**src/rtl/mips_pkg.sv**
```systemverilog
// Shared constants for the fetch pipeline slice.
// Word-aligned PC helpers live here too.
package mips_pkg;

  localparam int XLEN = 32;

  localparam logic [XLEN-1:0] NOP_INSTR = 32'h0000_0000;
  localparam logic [XLEN-1:0] RESET_PC  = 32'h0000_0000;
  localparam logic [XLEN-1:0] PC_INC    = 32'd4;

  function automatic logic [XLEN-1:0] align4(
    input logic [XLEN-1:0] a
  );
    return {a[XLEN-1:2], 2'b00};
  endfunction

endpackage

```
**src/rtl/fetch_stage_if.sv**
```systemverilog
// Instruction-memory bus between fetch and imem.
// Read data is combinational for the presented address.
interface fetch_stage_if;
  import mips_pkg::*;

  logic [XLEN-1:0] imem_addr;
  logic [XLEN-1:0] imem_rdata;

  modport master (
    output imem_addr,
    input  imem_rdata
  );

  modport slave (
    input  imem_addr,
    output imem_rdata
  );

endinterface

```
**src/rtl/fetch_stage_pc_reg.sv**
```systemverilog
// PC register with synchronous active-high reset
// and load enable.
module pc_reg
  import mips_pkg::*;
#(
  parameter logic [XLEN-1:0] RST_VAL = '0
) (
  input  logic            clk,
  input  logic            reset,
  input  logic            en,
  input  logic [XLEN-1:0] d,
  output logic [XLEN-1:0] q
);

  logic [XLEN-1:0] r_q;

  always_ff @(posedge clk) begin
    if (reset)
      r_q <= RST_VAL;
    else if (en)
      r_q <= d;
  end

  assign q = r_q;

endmodule

```
**src/rtl/fetch_stage.sv**
```systemverilog
// IF stage: next-PC select, IF/ID latch with
// stall/flush/redirect, sticky misalign flag.
module fetch_stage
  import mips_pkg::*;
#(
  parameter logic [31:0] RESET_PC  = mips_pkg::RESET_PC,
  parameter logic [31:0] NOP_INSTR = mips_pkg::NOP_INSTR
) (
  input  logic         clk,
  input  logic         reset,
  input  logic         stall,
  input  logic         flush,
  input  logic         branch_taken,
  input  logic [31:0]  branch_target,
  input  logic         jump,
  input  logic [31:0]  jump_target,
  fetch_stage_if.master imem,
  output logic [31:0]  pc,
  output logic [31:0]  ifid_instr,
  output logic [31:0]  ifid_pc4,
  output logic         ifid_valid,
  output logic         misalign
);

  logic        w_redirect;
  logic [31:0] w_target;
  logic [31:0] w_pc;
  logic [31:0] w_pc_plus4;
  logic [31:0] w_pc_next;
  logic        w_pc_en;

  logic [31:0] r_instr;
  logic [31:0] r_pc4;
  logic        r_valid;
  logic        r_misalign;

  // Branch outranks jump; a redirect outranks stall.
  assign w_redirect = branch_taken | jump;
  assign w_target   = branch_taken ? branch_target
                                   : jump_target;
  assign w_pc_plus4 = w_pc + PC_INC;
  assign w_pc_next  = w_redirect ? align4(w_target)
                                 : w_pc_plus4;
  assign w_pc_en    = w_redirect | ~stall;

  pc_reg #(
    .RST_VAL (RESET_PC)
  ) u_pc_reg (
    .clk   (clk),
    .reset (reset),
    .en    (w_pc_en),
    .d     (w_pc_next),
    .q     (w_pc)
  );

  always_ff @(posedge clk) begin
    if (reset) begin
      r_instr <= NOP_INSTR;
      r_pc4   <= '0;
      r_valid <= 1'b0;
    end else if (w_redirect | flush) begin
      r_instr <= NOP_INSTR;
      r_pc4   <= '0;
      r_valid <= 1'b0;
    end else if (!stall) begin
      r_instr <= imem.imem_rdata;
      r_pc4   <= w_pc_plus4;
      r_valid <= 1'b1;
    end
  end

  always_ff @(posedge clk) begin
    if (reset)
      r_misalign <= 1'b0;
    else if (w_redirect && (w_target[1:0] != 2'b00))
      r_misalign <= 1'b1;
  end

  assign imem.imem_addr = w_pc;
  assign pc             = w_pc;
  assign ifid_instr     = r_instr;
  assign ifid_pc4       = r_pc4;
  assign ifid_valid     = r_valid;
  assign misalign       = r_misalign;

endmodule

```
**src/flat_wrapper.sv**
```systemverilog
// flat-port wrapper written by rule: the top's interface ports become plain ports
module fetch_stage_flat import mips_pkg::*;
#(
  parameter logic [31:0] RESET_PC  = mips_pkg::RESET_PC,
  parameter logic [31:0] NOP_INSTR = mips_pkg::NOP_INSTR
)
  (clk, reset, stall, flush, branch_taken, branch_target, jump, jump_target, pc, ifid_instr, ifid_pc4, ifid_valid, misalign, imem_imem_addr, imem_imem_rdata);
  fetch_stage_if imem_i ();
  input  logic clk;
  input  logic reset;
  input  logic stall;
  input  logic flush;
  input  logic branch_taken;
  input  logic [31:0] branch_target;
  input  logic jump;
  input  logic [31:0] jump_target;
  output logic [31:0] pc;
  output logic [31:0] ifid_instr;
  output logic [31:0] ifid_pc4;
  output logic ifid_valid;
  output logic misalign;
  output wire logic [$bits(imem_i.imem_addr)-1:0] imem_imem_addr;
  input wire logic [$bits(imem_i.imem_rdata)-1:0] imem_imem_rdata;
  assign imem_imem_addr = imem_i.imem_addr;
  assign imem_i.imem_rdata = imem_imem_rdata;
  fetch_stage #(.RESET_PC(RESET_PC), .NOP_INSTR(NOP_INSTR)) u_core (.clk(clk), .reset(reset), .stall(stall), .flush(flush), .branch_taken(branch_taken), .branch_target(branch_target), .jump(jump), .jump_target(jump_target), .imem(imem_i), .pc(pc), .ifid_instr(ifid_instr), .ifid_pc4(ifid_pc4), .ifid_valid(ifid_valid), .misalign(misalign));
endmodule
```
**config.mk**
```make
export PLATFORM = asap7
export DESIGN_NAME = fetch_stage_flat
export DESIGN_NICKNAME = d
export VERILOG_FILES = /design/src/rtl/mips_pkg.sv /design/src/rtl/fetch_stage_if.sv /design/src/rtl/fetch_stage_pc_reg.sv /design/src/rtl/fetch_stage.sv /design/src/flat_wrapper.sv
export SDC_FILE = /design/constraint.sdc
export NUM_CORES = 1
export LEC_CHECK = 0
export ABC_AREA = 1
export BUFFER_PORTS_ARGS = -buffer_cell BUFx2_ASAP7_75t_R
export CORE_ASPECT_RATIO = 0.9
export CORE_UTILIZATION = 30
export CORNER = BC
export CTS_BUF_LIST = BUFx2_ASAP7_75t_R
export DETAILED_ROUTE_END_ITERATION = 8
export SLEW_MARGIN = 0
export SYNTH_ARGS = -nofsm -noshare
export SYNTH_HDL_FRONTEND = slang
export SYNTH_SLANG_ARGS = --single-unit
```
**constraint.sdc**
```tcl
# times in ps, capacitances in fF
create_clock -name clk -period 210 [get_ports clk]
set_input_delay 0 -clock clk [delete_from_list [all_inputs] [get_ports clk]]
set_output_delay 0 -clock clk [all_outputs]
set_load 1 [all_outputs]
```
Word level (Yosys, flattened, before mapping). Index checks and enable logic that the tools add are counted.

Bitwise logic cells: 4. Add/subtract/negate cells: 1. Mux-type cells: 2. Reduce and logical (&&, ||, !) cells: 3.

Operator list (count): 32-bit two-way mux (2); 32-bit by 3-bit adder with 32-bit output, second input constant (1); 1-bit bitwise OR (3); 2-bit nonzero test (1); 2-bit OR reduction (1); 1-bit logical AND (1); 1-bit NOT (1).

Logic and storage cells: 15. Output and inout bits: 130. Input bits: 102. Flip-flop bits (word level): 98.

Longest topological paths before layout.
Depth in word-level cells: 3. Mapped depth: 10. Gate-level depth less buffers: 9.

Hierarchy. From an unflattened synthesis, not the netlist that was laid out.

Cells, all modules: 799. Area, all modules: 93.545 um^2.

Modules (own cells, without submodules): fetch_stage (times used 1, sequential area each 19.246 um^2, cells an instance 627, area an instance 67.972 um^2); pc_reg (times used 1, sequential area each 9.331 um^2, cells an instance 172, area an instance 25.573 um^2).

Worst setup path before layout. OpenSTA, ideal clock, no wires.

Kind: register to register. From: reg u_core.u_pc_reg.r_q[11] (netlist: u_core.u_pc_reg.q[11]). To: reg u_core.u_pc_reg.r_q[25] (netlist: u_core.u_pc_reg.q[25]). Setup time: 15.0 ps. Cell stages (with the launch flop): 9. Path buffers: 0. Data required time: 195.0 ps. Arrival: 186.6 ps. Clock period less this slack: 201.7 ps. Setup slack: 8.3 ps. Cell sequence: DFFHQNx1 NOR2x1 NAND2x2 NOR2x1 NAND2x2 NOR2x1 XOR2x2 AND2x2 OA21x2.

Cells in the longest elaborated chain, start to end: 2.

Ends and longest elaborated chain: start: declaration (line fetch_stage_pc_reg.sv:15) `logic [XLEN-1:0] r_q;`; start signal: assignment (line fetch_stage_pc_reg.sv:19) `r_q <= RST_VAL;`; start signal: assignment (line fetch_stage_pc_reg.sv:21) `r_q <= d;`; 32-bit by 3-bit adder with 32-bit output (line fetch_stage.sv:41) `assign w_pc_plus4 = w_pc + PC_INC;`; 32-bit two-way mux (line fetch_stage.sv:42) `assign w_pc_next = w_redirect ? align4(w_target)`.

Every way passes these cells. A chain may end at the register's enable or synchronous reset.

Worst setup path after layout.
From: reg u_core.u_pc_reg.r_q[2] (netlist: u_core.u_pc_reg.q[2]). To: reg u_core.u_pc_reg.r_q[20] (netlist: u_core.u_pc_reg.q[20]).

The elaborated chain is that of the path after synthesis.

==> results by group <==
Detailed routing
  – TritonRoute pass-1 iters: 3
  – Routed length on M2: 1030 um
  – Antenna Nets Post-Route: 0
  – DR WL M3: 1080 um
  – M4 Routed Length: between 200 and 300 um
  – WL/cell: 1.91 um
  – Vias: between 7000 and 8000
  – Final WL: 2500 um
  – DR iter-0 viols: 112
  – DRC errors left: 0
  – Via/cell ratio: just under 6

Floorplan
  – DIE WIDTH: between 15 and 20 um
  – I/O pins: 232
  – Die area: 341 um2
  – Die H: 17.6 um
  – Row count: 57
  – CORE AREA: 267 um2
  – Initial Utilization: a little under a third

Global route
  – First-pass GRT wire length: 3550 um
  – Total track usage: 8.38%
  – Largest net degree at the start of global routing: 48
  – Vias in the first global route: ~7000
  – Grt ovf: 0

CTS
  – Root buf cell: BUFx2
  – CTS Sinks: 94
  – Clock Path Buffers: 2
  – CTS Buf Count: 9
  – Reg clk slew, reported paths: 40 ps
  – Worst skew pair latency: 54 ps
  – H-tree depth: 3
  – Resized Gates After CTS: 0
  – CTS tree: built

STA
  – Hold Fails Final Rpt: 0
  – Worst setup margin: 6.49 ps
  – Final max-slew violation count: 0
  – Final period util: roughly 97%
  – Unrepaired setup endpoints after global routing: false
  – Clk_skew: 5.93 ps
  – Max_slew headroom: a little over two thirds
  – Fin Setup TNS: 0 ps
  – Tmin final: 204 ps
  – Final setup viols: 0
  – Worst slew pin tran: 95.0 ps
  – Fmax: 4.91 GHz

Critical path
  – Biggest cell delay along the critical path: 51 ps
  – CP max FO: 5
  – Critical path origin: u_core.u_pc_reg.q[2]$_SDFFE_PP0P_
  – Startpoint Class: flop
  – Crit path DAT: roughly 250 ps
  – CP max-delay cell: DFFHQNx1
  – CP Data Required Time: 252 ps
  – Crit end category: flop
  – Reg-to-Reg Start: u_core.u_pc_reg.q[2]$_SDFFE_PP0P_
  – WS Path Type: flop to flop
  – Critical Path, Cell by Cell: NOR2x2, NAND2x2, NOR2x2, NAND2x2, BUFx3, OAI21x1, NOR2x1, OAI21x1, BUFx2, AOI21x1
  – Crit path max-delay family: simple AND/OR/NAND/NOR gates
  – CP Buf/Inv Count: 2

Min path
  – Min-delay src: jump_target[29]
  – Worst hold path type: primary input to flop

Layout
  – Fillers: between 1000 and 1500
  – # nets final: approximately 1300
  – Most frequent cells in the layout: 517 x BUFx2, 107 x INVx1, 94 x DFFHQNx1, 93 x NOR2x1, 78 x AO21x1
  – Diodes inserted: 0
  – Non-filler cells, final: 1311
  – Area Overhead vs Synth: 49.1%
  – Commonest non-fill, non-tap cell in the layout: BUFx2
  – Share of cells above drive strength 1: 56.5%

Place
  – Port Buffers: 225
  – HPWL Detailed: 1780 um
  – Final GP Congestion: 0.585
  – DP Worst Slack: a little over 10 ps
  – Dpl cells: a little over 1000

Logic synthesis
  – Top post-synthesis cells by area: DFFHQNx1 34%, NOR2x1 10%, AO21x1 8.4%, BUFx2 6.2%, AOI21x1 6.2%
  – Netlist area before placement: 81.4 um2
  – Synth top area share: 33.7%
  – Cell taking the most area after synthesis: DFFHQNx1
  – Cells after Synth: between 700 and 800
  – Netlist cell types: 32
  – Sequential share of the synthesized area: 33.7%
  – Mean post-synth cell area: 0.114 um2
  – Ys Warns: 1
  – Post-synthesis register bit count: 94

Power and ir drop
  – Max IR drop VDD: 3.59 mV
  – Pwr/cell area: 12900 nW/um2
  – LEAKAGE: ~72 nW

Run
  – Number of max-cap violations: 0

Run status
  – Status: complete, no violations
-- worst min-delay path: stages --
cell     delay [ps]
BUFx2            10
AO21x1           13
AO21x1           12
BUFx2            13
OAI21x1           4
BUFx2            12
AOI21x1           6
-- flip-flops by register name, indices dropped and copies added, names as in the netlist --
signal and count:
u_core.ifid_instr 32, u_core.ifid_pc4 30, u_core.ifid_valid 1, u_core.misalign 1
u_core.u_pc_reg.q 30
-- final timing paths --
kind                                                            to  slack (ps)  depth (start not counted)
worst min register to register    u_core.ifid_pc4[15]$_SDFFE_PP0N_          45                          1
worst min-delay path            u_core.u_pc_reg.q[29]$_SDFFE_PP0P_           3                          7
worst max register to register  u_core.u_pc_reg.q[20]$_SDFFE_PP0P_           6                         10
worst max-delay path            u_core.u_pc_reg.q[20]$_SDFFE_PP0P_           6                         10
-- repair_timing --
action                                 in CTS  in global routing
setup endpoints to repair                   0                  4
setup buffers                               0                  3
endpoints found under the hold margin      79                 45
hold buffers                              206                 77
-- kinds of logic (layout without fill, tap and decap cells) --
logic type,after synthesis,after routing,synth area share (%)
xor gates and xnor gates,10,10,1.99
other,1,6,0.0537
DFF,94,94,33.7
AOI/OAI and AO/OA,209,209,27.5
buffers and inverters,185,664,13.0
and+or+nand+nor,214,214,23.8
-- per-stage QoR --
stage               util (%)  total power [W]  instance area [um2]  hold WS, ps
global placement        36.9          0.00108                 98.3         18.0
finish                  45.5          0.00156                  121         2.94
global route            45.5          0.00161                  121        0.320
CTS                     43.3          0.00153                  116        -32.6
detailed placement      36.9          0.00108                 98.3         18.3
floorplan                  -         0.000976                 81.7         5.41
-- cells in the mapped netlist --
cell type  count
INVx1        108
DFFHQNx1      94
NOR2x1        93
AO21x1        78
BUFx2         69
AND2x2        51
NAND2x1       45
AOI21x1       43
OA21x2        43
OAI21x1       20
XOR2x2         9
AND3x1         7
AO221x1        7
AO22x1         7
AND4x1         5
AOI221x1       5
NAND2x2        4
NOR2x2         4
OA211x2        4
BUFx3          3
BUFx6f         2
OR2x2          2
AOI211x1       1
BUFx4f         1
BUFx5          1
INVx3          1
NAND3x1        1
OA31x2         1
OR2x4          1
OR4x1          1
TIELOx1        1
XOR2x1         1
-- layout make-up --
type / count / area, um2 / share of cell area [%]
clock buffers: 9 / 0.656 / 0.540
repair buffers: 539 / 40.0 / 33.0
multi-input cells: 433 / 43.4 / 35.7
inverters: 109 / 4.81 / 3.96
flip-flops and latches: 94 / 27.4 / 22.6
tie cells: 6 / 0.262 / 0.216
well taps: 114 / 3.32 / 2.74
clock inverters: 7 / 1.57 / 1.30
-- where the power goes --
| part | internal, W | switching [W] |
|---|---|---|
| logic | 0.000258 | 0.000205 |
| registers | 0.000699 | 0.0000218 |
| clock network | 0.0000943 | 0.000284 |
| total | 0.00105 | 0.000511 |
-- routing by layer --
layer	part of all wire [%]	vias to the layer above	global-route usage [%]
M3	43	487	15.0
M5	4.0	0	2.24
M6	0	0	0
M4	12	108	3.75
M1	-	3173	-
M7	0	-	0
M2	41	4049	20.2
Power figures use the tool's default switching activity.
